<file path="src/rtl/alu_issue.sv">
// ID/EX decode-and-issue stage feeding the execute ALU, with a single-entry skid-free register.
// Optional `ALU_ISSUE_ILLEGAL_CNT_EN adds a saturating illegal-instruction counter port.
module alu_issue #(
  parameter int DATA_W = 32
`ifdef ALU_ISSUE_ILLEGAL_CNT_EN
  ,
  parameter int CNT_W = 16
`endif
) (
  input  logic              clk_i,
  input  logic              rst_i,
  input  logic              flush_i,
  input  logic              in_valid_i,
  output logic              in_ready_o,
  input  logic [31:0]       inst_i,
  input  logic [DATA_W-1:0] rs1_data_i,
  input  logic [DATA_W-1:0] rs2_data_i,
  output logic              out_valid_o,
  input  logic              out_ready_i,
  output logic [DATA_W-1:0] data1_o,
  output logic [DATA_W-1:0] data2_o,
  output logic [2:0]        alu_ctrl_o,
  output logic [4:0]        rd_o,
  output logic              reg_write_o,
  output logic              illegal_o
`ifdef ALU_ISSUE_ILLEGAL_CNT_EN
  ,
  output logic [CNT_W-1:0]  illegal_cnt_o
`endif
);

  typedef struct packed {
    logic [2:0]        ctrl;
    logic [DATA_W-1:0] d1;
    logic [DATA_W-1:0] d2;
    logic [4:0]        rd;
    logic              rw;
  } id_ex_t;

  localparam logic [6:0] OP_R    = 7'b0110011;
  localparam logic [6:0] OP_I    = 7'b0010011;
  localparam logic [6:0] F7_BASE = 7'b0000000;
  localparam logic [6:0] F7_ALT  = 7'b0100000;
  localparam logic [6:0] F7_MUL  = 7'b0000001;

  logic [6:0] opcode;
  logic [2:0] funct3;
  logic [6:0] funct7;
  logic [4:0] rd;

  assign opcode = inst_i[6:0];
  assign funct3 = inst_i[14:12];
  assign funct7 = inst_i[31:25];
  assign rd     = inst_i[11:7];

  logic unused_rs1_field;
  assign unused_rs1_field = ^inst_i[19:15];

  logic              legal;
  logic [2:0]        ctrl;
  logic              use_imm;
  logic [DATA_W-1:0] imm;

  always_comb begin
    legal   = 1'b0;
    ctrl    = 3'b000;
    use_imm = 1'b0;
    imm     = '0;
    unique case (opcode)
      OP_R: begin
        unique case ({funct7, funct3})
          {F7_BASE, 3'b111}: begin
            legal = 1'b1;
            ctrl  = 3'b000;
          end
          {F7_BASE, 3'b100}: begin
            legal = 1'b1;
            ctrl  = 3'b001;
          end
          {F7_BASE, 3'b001}: begin
            legal = 1'b1;
            ctrl  = 3'b010;
          end
          {F7_BASE, 3'b000}: begin
            legal = 1'b1;
            ctrl  = 3'b011;
          end
          {F7_ALT, 3'b000}: begin
            legal = 1'b1;
            ctrl  = 3'b100;
          end
          {F7_MUL, 3'b000}: begin
            legal = 1'b1;
            ctrl  = 3'b101;
          end
          default: ;
        endcase
      end
      OP_I: begin
        if (funct3 == 3'b000) begin
          legal   = 1'b1;
          ctrl    = 3'b011;
          use_imm = 1'b1;
          imm     = {{(DATA_W-12){inst_i[31]}}, inst_i[31:20]};
        end else if (funct3 == 3'b101 && funct7 == F7_ALT) begin
          legal   = 1'b1;
          ctrl    = 3'b110;
          use_imm = 1'b1;
          imm     = {{(DATA_W-5){1'b0}}, inst_i[24:20]};
        end
      end
      default: ;
    endcase
  end

  id_ex_t dec;
  always_comb begin
    dec.ctrl = ctrl;
    dec.d1   = rs1_data_i;
    dec.d2   = use_imm ? imm : rs2_data_i;
    dec.rd   = rd;
    dec.rw   = (rd != 5'd0);
  end

  logic   vld_q, vld_d;
  logic   ill_q, ill_d;
  id_ex_t ent_q, ent_d;
  logic   accept;

  assign in_ready_o = !vld_q || out_ready_i;
  assign accept     = in_valid_i && in_ready_o && !flush_i;

  // Illegal encodings are consumed as a bubble; payload keeps its old value.
  always_comb begin
    vld_d = vld_q;
    ent_d = ent_q;
    ill_d = ill_q;
    if (flush_i) begin
      vld_d = 1'b0;
    end else if (accept) begin
      vld_d = legal;
      if (legal) ent_d = dec;
      else       ill_d = 1'b1;
    end else if (out_ready_i) begin
      vld_d = 1'b0;
    end
  end

  always_ff @(posedge clk_i or posedge rst_i) begin
    if (rst_i) begin
      vld_q <= 1'b0;
      ill_q <= 1'b0;
      ent_q <= '0;
    end else begin
      vld_q <= vld_d;
      ill_q <= ill_d;
      ent_q <= ent_d;
    end
  end

  assign out_valid_o = vld_q;
  assign data1_o     = ent_q.d1;
  assign data2_o     = ent_q.d2;
  assign alu_ctrl_o  = ent_q.ctrl;
  assign rd_o        = ent_q.rd;
  assign reg_write_o = ent_q.rw;
  assign illegal_o   = ill_q;

`ifdef ALU_ISSUE_ILLEGAL_CNT_EN
  logic [CNT_W-1:0] cnt_q, cnt_d;

  always_comb begin
    cnt_d = cnt_q;
    if (accept && !legal && cnt_q != '1) cnt_d = cnt_q + 1'b1;
  end

  always_ff @(posedge clk_i or posedge rst_i) begin
    if (rst_i) cnt_q <= '0;
    else       cnt_q <= cnt_d;
  end

  assign illegal_cnt_o = cnt_q;
`endif

endmodule

</file>
<file path="config.mk">
export PLATFORM = asap7
export DESIGN_NAME = alu_issue
export DESIGN_NICKNAME = d
export VERILOG_FILES = /design/src/rtl/alu_issue.sv
export SDC_FILE = /design/constraint.sdc
export NUM_CORES = 1
export LEC_CHECK = 0
export BUFFER_PORTS_ARGS = -buffer_cell BUFx2_ASAP7_75t_R
export CORE_MARGIN = 2
export CORE_UTILIZATION = 47
export CORNER = WC
export CTS_CLUSTER_SIZE = 10
export DETAILED_ROUTE_END_ITERATION = 12
export GPL_ROUTABILITY_DRIVEN = 0
export PLACE_DENSITY_LB_ADDON = 0.12
export SYNTH_ARGS = -nofsm -noshare
export SYNTH_HDL_FRONTEND = slang
export SYNTH_SLANG_ARGS = --single-unit
</file>
<file path="constraint.sdc">
# times in ps, capacitances in fF
create_clock -name clk_i -period 380 [get_ports clk_i]
set_input_delay 19 -clock clk_i [delete_from_list [all_inputs] [get_ports clk_i]]
set_output_delay 19 -clock clk_i [all_outputs]
set_load 1 [all_outputs]
</file>
# Yosys cells after proc, flatten, opt, wreduce, memory -nomap -nowiden
# Index checks and enable logic that the tools add are counted.
dict set report word_totals {
  out_inout_bits 76
  wordCells 47
  regBits 75
  in_bits 101
}
dict set report op_classes {
  muxes 16
  eq_ne 9
  bitwise_logic 2
  n_reduce_logical 13
}
# cell n
set ops {}
lappend ops {{32-bit two-way mux} 3}
lappend ops {{10-bit by 3-bit equality test with 1-bit output (second input constant)} 2}
lappend ops {{3-bit case mux with 5 select lines} 1}
lappend ops {{7-bit by 6-bit equality test with 1-bit output (second input constant)} 2}
lappend ops {{10-bit by 1-bit equality test with 1-bit output (second input constant)} 1}
lappend ops {{10-bit by 4-bit equality test with 1-bit output (second input constant)} 1}
lappend ops {{10-bit by 9-bit equality test with 1-bit output (second input constant)} 1}
lappend ops {{10-bit logical NOT} 1}
lappend ops {{7-bit by 5-bit equality test with 1-bit output (second input constant)} 1}
lappend ops {{1-bit two-way mux} 7}
lappend ops {{3-bit two-way mux} 2}
lappend ops {{3-bit case mux with 2 select lines} 1}
lappend ops {{3-bit AND reduction} 2}
lappend ops {{6-bit OR reduction} 1}
lappend ops {{5-bit two-way mux} 1}
lappend ops {{5-bit nonzero test} 1}
lappend ops {{3-bit equality test (second input constant)} 1}
lappend ops {{1-bit logical AND} 3}
lappend ops {{3-bit logical NOT} 1}
lappend ops {{3-bit nonzero test} 1}
lappend ops {{1-bit logical NOT} 2}
lappend ops {{1-bit inverter} 2}
lappend ops {{1-bit case mux with 2 select lines} 1}
lappend ops {{1-bit logical OR} 1}

# Longest topological paths before layout
# Gate-level depths: netlist of the first run.
dict set report logic_depth {
  depth_word 7
  mapped_depth 9
  depth_no_buf 5
}

# Worst setup path before layout of the first run
# OpenSTA, ideal clock, no wires.
dict set report synth_timing {
  kind {input-to-reg}
  start {input inst_i[13]}
  end {register ent_q, in the netlist alu_ctrl_o[2]}
  cell_stages 9
  n_path_buf 4
  required_time_ps 340.7
  setup_time_ps 39.3
  arrival_time_ps 384.7
  path_slack_ps -44.0
  cell_sequence {BUFx2 -> OR3x1 -> BUFx2 -> OR4x1 -> AOI211x1 -> OR4x2 -> BUFx12f -> BUFx12f -> AOI22x1}
}
dict set report synth_between {
  elab_chain_cells 6
  elab_cells_between_ends 19
  classes_between {6 x eq/ne; 8 x mux; 5 x reduce/logical}
}
# element line_no
set synth_rtl {}
lappend synth_rtl {{from (decl)} 15} ;# input logic [31:0] inst_i,
lappend synth_rtl {{parallel branches: the longest is 6 deep, another holds 10-bit by 4-bit equality test with 1-bit output} -}
lappend synth_rtl {{to (signal assigned)} 157} ;# ent_q <= ent_d;
lappend synth_rtl {{to (decl)} 127} ;# id_ex_t ent_q, ent_d;
# Several ways; the timed one is not identified.
# A chain may end at the register's enable or synchronous reset.

# Worst setup path after layout of the first run
dict set report layout_timing {
  start {register vld_q (netlist: out_valid_o)}
  end {register ent_q, in the netlist data2_o[26]}
}
dict set report layout_between {
  elab_chain_cells 5
}
# element line_no
set layout_rtl {}
lappend layout_rtl {{from (decl)} 125} ;# logic vld_q, vld_d;
lappend layout_rtl {{from (signal assigned)} 155} ;# vld_q <= vld_d;
lappend layout_rtl {{1-bit logical NOT} 130} ;# assign in_ready_o = !vld_q || out_ready_i;
lappend layout_rtl {{1-bit logical OR} 130}
lappend layout_rtl {{1-bit logical AND (2 in a row)} 131} ;# assign accept = in_valid_i && in_ready_o && !flush_i;
lappend layout_rtl {{3-bit AND reduction (no source line)} -}
# No other way between the ends.

==> results of run 1 <==
[through the flow]
step	instances	cell area [µm²]
after global placement	772	81.8
final	920	94.5
after global routing	920	94.5
after floorplan	500	68.0
after detailed placement	772	81.8
after CTS	910	92.5
[sequential cells by signal (all words and copies together) (netlist names)]
name and flops:
alu_ctrl_o 3, out_valid_o 1, reg_write_o 1, rd_o 5
data2_o 32, illegal_o 1, data1_o 32
[metal layers]
metal	vias to the layer above	global-route usage (%)	part of all wire [%]
M5	2	3.35	6.2
M3	425	16.3	47
M1	2148	-	-
M2	2969	17.6	34
M4	105	4.24	13
M6	0	0	0
M7	-	0	0
[cell families after synthesis]
kind of cell | after synthesis | share of synthesized area, %
buffers and inverters | 154 | 16.9
DFF | 75 | 44.3
and+or+nand+nor | 71 | 10.4
xor gates and xnor gates | 2 | 0.500
AOI/OAI and AO/OA | 123 | 27.8
other | 1 | 0.0682
[repair_timing]
item,CTS,global route
setup buffers,0,8
hold buffers,122,0
cloned,0,2
setup endpoints to repair,29,73
endpoints found under the hold margin,103,0
resized for setup,4,21
pin swaps,0,4
[cell usage after synthesis (all sizes together)]
master	number	share of area, %
AND3	2	0.27
AO21	2	0.27
AO211	6	2.2
AO22	1	0.23
AO31	1	0.36
AOI21	3	0.55
AOI211	2	0.55
AOI22	71	16
AOI221	6	1.9
BUF	38	9.0
DFFASRHQN	75	44
INV	116	7.9
NAND2	3	0.41
NOR2	41	5.6
NOR3	2	0.50
OA21	1	0.16
OA211	26	4.7
OA22	1	0.23
OAI21	3	0.55
OR2	5	0.68
OR3	3	0.41
OR4	8	1.3
OR5	7	1.3
TIEHI	1	0.068
XNOR2	2	0.50
[power by group through the flow]
stage / combinational (mW) / clock (mW) / sequential [mW]
floorplan: 0.0288 / 0 / 0.164
global placement: 0.0503 / 0 / 0.163
detailed placement: 0.0508 / 0 / 0.163
CTS: 0.0675 / 0.122 / 0.159
global route: 0.0721 / 0.129 / 0.159
finish: 0.0683 / 0.122 / 0.159
[placed cells by master (no fill, tap or decap), drive strengths merged, types with 2 or more instances in the layout]
master and instances:
AO21 2, BUF 371, INV 119, AOI221 6, NAND2 3, AOI211 2, XNOR2 2, TIEHI 75
DFFASRHQN 75, OR4 8, OR3 3, OAI21 3, OR2 5, NOR3 2, NOR2 41, AND3 2
OA211 26, AOI21 3, AO211 6, OR5 7, AOI22 71
[final cells by class]
class / instances / area share [%]
flip-flops and latches: 75 / 30.1
clock buffers: 13 / 1.60
clock inverters: 3 / 0.262
well taps: 84 / 2.59
multi-input cells: 196 / 26.3
repair buffers: 358 / 30.2
inverters: 116 / 5.42
tie cells: 75 / 3.47
[critical path, delay by kind of cell (launching register included)]
kind	cells	cell delay [ps]
AND/OR/NAND/NOR	2	95
flip-flops	1	95
AO/OA/AOI/OAI	2	76
buffers and inverters	3	83
[how the worst max path moves through the flow]
stage	slack (ps)	cells after the start	start	to
final	-8	7	out_valid_o	data2_o[26]
after global placement	-45	7	inst_i[31]	data1_o[17]
after floorplan	-31	7	inst_i[31]	out_valid_o
after CTS	-4	6	out_valid_o	data1_o[17]
after detailed placement	-53	8	inst_i[13]	data2_o[7]
after global routing	-16	7	out_valid_o	data2_o[15]
==> results.py, run 1 <==
metrics = {
    "cts": {
        "clock_latency_ps": 91,
        "cts_tree": "done",
        "clock_sinks": 75,
        "h-tree-depth": 3,
        "clkSlewWorstSetupHoldPaths_ps": 35,
        "cts_made_buffers": 9,
        "cts_root_buffer": "BUFx4",
        "clk_path_buf_depth": 2,
    },
    "timing": {
        "slew_violations": 0,
        "min_period_ps": 388,
        "holdWs_ps": 8.04,
        "skew_ps": 6.18,
        "hold_viol_final": 0,
        "tns_ps": -191,
        "maxSlewHeadroom_pct": 45.6,
        "grt_setup_unrepaired": "true",
        "max_slew.worst_pin.slew_ps": 174,
        "setup_viol": 54,
        "layout_setup_ws_ps": -7.70,
        "max_freq_mhz": 2580,
        "fin_crit_sh_pct": 102,
    },
    "power_and_ir_drop": {
        "seqPwrFrac_pct": 45.4,
        "switching_power_mw": 0.0967,
        "leakagePower_nw": 1090,
        "power_density_nw_per_um2": 3700,
        "comb_power_share_pct": 19.6,
        "power_mw": 0.349,
        "ir_worst_vdd_mv": 1.43,
        "p_clk_share_pct": 35.0,
        "swShare_pct": 27.7,
        "internal-power_mw": 0.252,
    },
    "routing": {
        "drt-pass1-iter-count": 3,
        "ant_nets": 0,
        "wl_um": 1770,
        "num_vias": 5649,
        "wl_m4_um": 227,
        "drtIter0Drc": 114,
        "wl_per_cell_um": 1.92,
        "avgViaCountPerCell": 6.14,
        "wl_m2_um": 593,
        "wl_m3_um": 838,
        "drc": 0,
    },
    "worst_hold_path": {
        "hold_path_depth": 4,
        "hold_path_end": "data2_o[5]",
        "holdCritPathClass": "in -> reg",
        "min_from": "inst_i[25]",
    },
    "run": {
        "timing.max_cap.violations": 0,
    },
    "final_layout": {
        "regArea_um2": 28.4,
        "fillers": 694,
        "area_growth_pct": 47.2,
        "drive_gt1_share_pct": 50.2,
        "nets": 932,
        "diodes": 0,
        "multi_input_area_um2": 24.9,
        "final_util_pct": 71.8,
    },
    "placement": {
        "dp.final_hpwl_um": 1300,
        "pre_cts_slack_ps": -52.9,
        "io_buffers": 171,
    },
    "logic_synthesis": {
        "syn_inst": 426,
        "syn_area_um2": 64.2,
        "yosys_warnings": 1,
        "syn_avg_cell_area_um2": 0.151,
        "synth-seq-cells": 75,
        "ys_types": 28,
        "ys_seq_area_share_pct": 44.3,
    },
    "worst_setup_path": {
        "path_cells": "OR2x2 > INVx2 > OR3x1 > AO31x2 > BUFx3 > BUFx12f > AOI22x1",
        "critical_path_required_ps": 439,
        "r2r_setup_slack_ps": -8,
        "r2r_start": "out_valid_o",
        "reg2reg_to": "data2_o[26]",
        "critical-path-max-stage-delay_ps": 95,
        "worstPathMaxFanout": 17,
        "crit_arrival_ps": 447,
        "worstSetupPathType": "reg -> reg",
        "r2r_cells": 7,
        "start_kind": "register",
        "crit_path_top_delay_cell": "DFFASRHQNx1",
        "endpoint_kind": "register",
    },
    "grt": {
        "grt_pass1_wl_um": 2730,
        "grt_max_degree": 36,
        "grtUsageTotal_pct": 8.44,
        "grt-ovfl-total": 0,
        "grt_pass1_vias": 5376,
    },
    "floorplanning": {
        "die_y_um": 15.7,
        "initial_core_util_pct": 48.7,
        "ioPinCount": 177,
        "die_area_um2": 246,
        "coreArea_um2": 132,
        "die_x_um": 15.7,
        "row_count": 42,
    },
    "outcome": {
        "status": "finished with violations",
        "violations": "setup timing",
    },
}
No activity file was read; power rests on OpenSTA's default activity.
==> inputs of run 2 (changes only) <==
--- a/config.mk
+++ b/config.mk
@@ -13,6 +13,7 @@
 export DETAILED_ROUTE_END_ITERATION = 12
 export GPL_ROUTABILITY_DRIVEN = 0
 export PLACE_DENSITY_LB_ADDON = 0.12
+export SETUP_SLACK_MARGIN = 20.0
 export SYNTH_ARGS = -nofsm -noshare
 export SYNTH_HDL_FRONTEND = slang
 export SYNTH_SLANG_ARGS = --single-unit
==> run 2 against run 1 <==
The run now ends clean. Cell count fell by 0.98%. Sequential cell count did not move. Worst setup slack improved by 8.3 ps. Sequential share of layout area increased by 0.51 points. Largest power group unchanged. Global-route usage increased by 0.25 points. Combinational power rose by 1%. Die area unchanged. Via count decreased by 1.4%.
==> results.py, run 2 (same netlist as run 1, synthesis figures left out) <==
metrics = {
    "outcome": {
        "status": "complete, no violations",
    },
    "routing": {
        "avgViaCountPerCell": 6.11,
        "ant_nets": 0,
        "drt-pass1-iter-count": 4,
        "wl_per_cell_um": 1.95,
        "drtIter0Drc": 113,
        "drc": 0,
        "num_vias": 5568,
        "wl_um": 1780,
    },
    "worst_hold_path": {
        "holdCritPathClass": "in -> async",
    },
    "power_and_ir_drop": {
        "ir_worst_vdd_mv": 2.48,
        "power_mw": 0.347,
        "leakagePower_nw": 1030,
        "power_density_nw_per_um2": 3730,
    },
    "grt": {
        "grt_busiest_layer": "M2",
        "grt-ovfl-total": 0,
        "grt_pass1_vias": 5386,
        "use_m3_pct": 17.7,
        "grt_pass1_wl_um": 2780,
        "m4_usage_pct": 3.41,
        "grtUsageTotal_pct": 8.69,
        "use_m2_pct": 17.8,
        "grt_max_degree": 37,
    },
    "timing": {
        "tns_ps": 0,
        "setup_viol": 0,
        "hold_viol_final": 0,
        "skew_ps": 5.56,
        "fin_crit_sh_pct": 99.9,
        "min_period_ps": 379,
        "max_slew.worst_pin.slew_ps": 141,
        "slew_violations": 0,
        "max_freq_mhz": 2640,
        "maxSlewHeadroom_pct": 55.8,
        "layout_setup_ws_ps": 0.559,
        "grt_setup_unrepaired": "true",
    },
    "worst_setup_path": {
        "worstSetupPathType": "reg -> reg",
        "endpoint_kind": "register",
        "crit_arrival_ps": 438,
        "start_kind": "register",
        "critical_path_required_ps": 438,
        "worstPathMaxFanout": 16,
    },
    "cts": {
        "cts_setup_buffers": 0,
        "cts_tree": "done",
        "cts_made_buffers": 9,
        "clock_sinks": 75,
        "clkSlewWorstSetupHoldPaths_ps": 35,
        "h-tree-depth": 3,
        "clk_path_buf_depth": 2,
        "clock_latency_ps": 91,
        "cts_root_buffer": "BUFx4",
    },
    "floorplanning": {
        "die_y_um": 15.7,
        "initial_core_util_pct": 48.7,
        "die_x_um": 15.7,
        "die_area_um2": 246,
        "coreArea_um2": 132,
        "row_count": 42,
        "ioPinCount": 177,
    },
    "placement": {
        "io_buffers": 171,
        "placedInstanceArea_um2": 81.6,
        "pre_cts_slack_ps": -55.3,
        "dp.final_hpwl_um": 1340,
    },
    "run": {
        "timing.max_cap.violations": 0,
    },
    "final_layout": {
        "area_growth_pct": 44.8,
        "fin_area_um2": 92.9,
        "nets": 923,
        "drive_gt1_share_pct": 49.8,
        "diodes": 0,
        "final_cell_mix": "326 x BUFx2, 114 x INVx1, 75 x DFFASRHQNx1, 75 x TIEHIx1, 71 x AOI22x1",
        "final_common_cell": "BUFx2",
    },
}
==> run 2: cell count changes in the layout (fill, tap and decap cells not counted), moves of 2 or more <==
cell,delta
BUFx12f,-4
BUFx8,-2
INVx3,+2
INVx4,-2
==> run 2: path summary, 6_finish.rpt <==
check,start,endpoint,slack [ps],depth (start not counted)
min in group clk_i,inst_i[25],data2_o[5],9,4
min,rst_i,data1_o[20],8,4
max reg2reg,out_valid_o,data1_o[7],0.6,6
min reg2reg,illegal_o,illegal_o,82,1
max in group asynchronous,rst_i,data1_o[31],233,5
max,out_valid_o,data1_o[7],0.6,6
==> run 2: per-layer routing <==
| layer | up-vias | part of all wire [%] | wire [µm] |
|---|---|---|---|
| M2 | 2963 | 34 | 606 |
| M5 | 0 | 6.0 | 107 |
| M1 | 2130 | - | - |
| M6 | 0 | 0 | 0 |
| M3 | 369 | 48 | 856 |
| M4 | 106 | 12 | 210 |
| M7 | - | 0 | 0 |
==> run 2: report_power, final <==
group	leakage, nW	internal [mW]	switching, mW
Sequential	228	0.157	0.00122
Combinational	779	0.0360	0.0322
Clock	28.2	0.0558	0.0631
Total	1030	0.249	0.0965
==> run 2: stage by stage <==
stage               util (%)  hold WS [ps]  cells
finish                  70.6          8.23    911
global route            70.6          6.54    911
CTS                     70.4          5.34    910
detailed placement      62.0          60.6    771
global placement        62.0          60.0    771
floorplan                  -          31.2    500
==> run 2: cell type report <==
class,count,area (µm²)
sequential,75,28.4
multi-input combinational,196,24.9
clock inverter,3,0.248
tie,75,3.28
clock buffer,13,1.44
timing repair buffer,349,27.0
fill,673,38.8
tap,84,2.45
inverter,116,5.13
==> run 2: worst max-delay path, stage by stage, from the launching register on <==
cell and delay [ps]:
DFFASRHQNx1 95, OR2x2 41, INVx3 11, OR3x1 50, AO31x2 58, BUFx6f 55, AOI22x1 30
==> run 2: repair_timing <==
action / CTS / global route
setup endpoints to repair: 74 / 74
gates cloned: 2 / 1
gates resized for setup: 14 / 3
hold endpoints to repair: 98 / 0
pin swaps: 2 / 0
hold buffers: 121 / 0
==> inputs of run 3 (changes only) <==
--- a/config.mk
+++ b/config.mk
@@ -6,6 +6,7 @@
 export NUM_CORES = 1
 export LEC_CHECK = 0
 export BUFFER_PORTS_ARGS = -buffer_cell BUFx2_ASAP7_75t_R
+export CORE_ASPECT_RATIO = 0.7
 export CORE_MARGIN = 2
 export CORE_UTILIZATION = 47
 export CORNER = WC
==> run 3 against run 2 <==
The flow now finishes with violations (setup timing). Routed wire length grew 4.6%. Count of clock-buffer cells in the layout shrank 2. Sequential power is essentially flat. First-iteration DRC count shrank 33%.
==> results.py, run 3 (same netlist as run 1, synthesis figures left out) <==
metrics = {
    "outcome": {
        "status": "finished with violations",
        "violations": "setup timing",
    },
    "worst_setup_path": {
        "critical_path_required_ps": 439,
        "worstPathMaxFanout": 11,
        "endpoint_kind": "register",
        "start_kind": "register",
        "worstSetupPathType": "reg -> reg",
        "crit_arrival_ps": 442,
        "r2r_setup_slack_ps": -3,
    },
    "timing": {
        "fin_crit_sh_pct": 101,
        "grt_setup_unrepaired": "true",
        "layout_setup_ws_ps": -2.85,
        "slew_violations": 0,
        "min_period_ps": 383,
        "skew_ps": 5.91,
        "hold_viol_final": 0,
        "max_slew.worst_pin.slew_ps": 138,
        "maxSlewHeadroom_pct": 56.8,
        "max_freq_mhz": 2610,
        "setup_viol": 24,
        "tns_ps": -26.6,
    },
    "power_and_ir_drop": {
        "comb_power_share_pct": 21.2,
        "seqPwrFrac_pct": 46.7,
        "ir_worst_vdd_mv": 1.66,
        "switching_power_mw": 0.100,
        "leakagePower_nw": 1140,
        "p_clk_share_pct": 32.1,
        "internal-power_mw": 0.238,
        "power_density_nw_per_um2": 3540,
        "swShare_pct": 29.5,
    },
    "placement": {
        "pre_cts_slack_ps": -46.7,
        "dp.final_hpwl_um": 1320,
        "io_buffers": 171,
    },
    "cts": {
        "clock_sinks": 75,
        "clock_latency_ps": 93,
        "clk_path_buf_depth": 2,
        "cts_tree": "done",
        "cts_made_buffers": 9,
        "cts_root_buffer": "BUFx4",
        "clkSlewWorstSetupHoldPaths_ps": 37,
        "h-tree-depth": 3,
    },
    "routing": {
        "drt-pass1-iter-count": 4,
        "wl_per_cell_um": 2.05,
        "drc": 0,
        "avgViaCountPerCell": 6.26,
        "drtIter0Drc": 76,
        "num_vias": 5687,
        "wl_m4_um": 222,
        "wl_um": 1860,
        "ant_nets": 0,
        "wl_m2_um": 677,
        "wl_m3_um": 857,
    },
    "floorplanning": {
        "die_x_um": 18.0,
        "die_area_um2": 248,
        "ioPinCount": 177,
        "initial_core_util_pct": 48.9,
        "die_y_um": 13.8,
        "coreArea_um2": 131,
        "row_count": 35,
    },
    "run": {
        "timing.max_cap.violations": 0,
    },
    "grt": {
        "grt_pass1_vias": 5387,
        "grt_max_degree": 37,
        "grt_pass1_wl_um": 2850,
        "grtUsageTotal_pct": 8.83,
        "grt-ovfl-total": 0,
    },
    "final_layout": {
        "drive_gt1_share_pct": 50.6,
        "nets": 934,
        "final_common_cell": "BUFx2",
        "final_cell_mix": "322 x BUFx2, 114 x INVx1, 75 x DFFASRHQNx1, 75 x TIEHIx1, 71 x AOI22x1",
        "diodes": 0,
        "area_growth_pct": 49.4,
    },
    "worst_hold_path": {
        "holdCritPathClass": "in -> reg",
    },
}
==> run 3: cell types whose count changed in the layout (fill, tap and decap cells not counted), moves of 2 or more <==
cell and change:
BUFx12f +13, BUFx4f +2, BUFx2 -4, INVx4 +3
==> run 3: metal layers <==
metal / up-vias / part of all wire [%] / track usage (%)
M2: 2967 / 36 / 19.3
M1: 2152 / - / -
M5: 0 / 5.6 / 3.22
M6: 0 / 0 / 0
M3: 456 / 46 / 16.9
M4: 112 / 12 / 3.89
M7: - / 0 / 0
==> run 3: layout make-up <==
class / instances / area [µm²]
tie: 75 / 3.28
clock buffer: 11 / 1.06
sequential: 75 / 28.4
inverter: 116 / 5.13
fill: 660 / 35.2
tap: 70 / 2.04
multi-input combinational: 196 / 24.9
timing repair buffer: 360 / 30.4
clock inverter: 5 / 0.656
==> run 3: power by group through the flow <==
stage                     sequential (mW)  clock (mW)  combinational (mW)
after global routing                0.159       0.116              0.0757
after detailed placement            0.163           0              0.0512
after CTS                           0.159       0.111              0.0690
after floorplan                     0.164           0              0.0288
after global placement              0.163           0              0.0508
final                               0.159       0.109              0.0719
==> run 3: critical path, stage by stage (launching register included) <==
cell and delay (ps):
DFFASRHQNx1 102, OR2x2 50, INVx3 13, OR3x1 35
BUFx6f 36, BUFx12f 28, BUFx12f 33, NOR2x1 21
AOI22x1 24
==> run 3: path summary, 6_finish.rpt <==
path,start,to,cells after the start
max,out_valid_o,data1_o[7],8
min,inst_i[25],data2_o[5],4
max reg2reg,out_valid_o,data1_o[7],8
min reg2reg,data1_o[10],data1_o[10],1
max in group asynchronous,rst_i,data1_o[26],5
min in group asynchronous,rst_i,data1_o[17],4
==> run 3: what timing repair did <==
item | CTS | global route
hold endpoints to repair | 95 | 0
hold buffers | 123 | 0
resized for setup | 33 | 17
endpoints found under the setup margin | 72 | 73
pin swaps | 20 | 11
cloned | 7 | 3
setup buffers | 6 | 3
==> run 3: through the flow <==
stage / hold WS (ps) / power [mW] / instance area [µm²] / instances / util (%)
after global placement: 59.0 / 0.214 / 80.8 / 750 / 61.6
after detailed placement: 59.2 / 0.215 / 80.8 / 750 / 61.6
after CTS: 2.11 / 0.338 / 94.5 / 902 / 72.0
after floorplan: 31.2 / 0.192 / 68.1 / 500 / -
after global routing: 2.54 / 0.350 / 95.9 / 908 / 73.1
final: 4.76 / 0.339 / 95.9 / 908 / 73.1
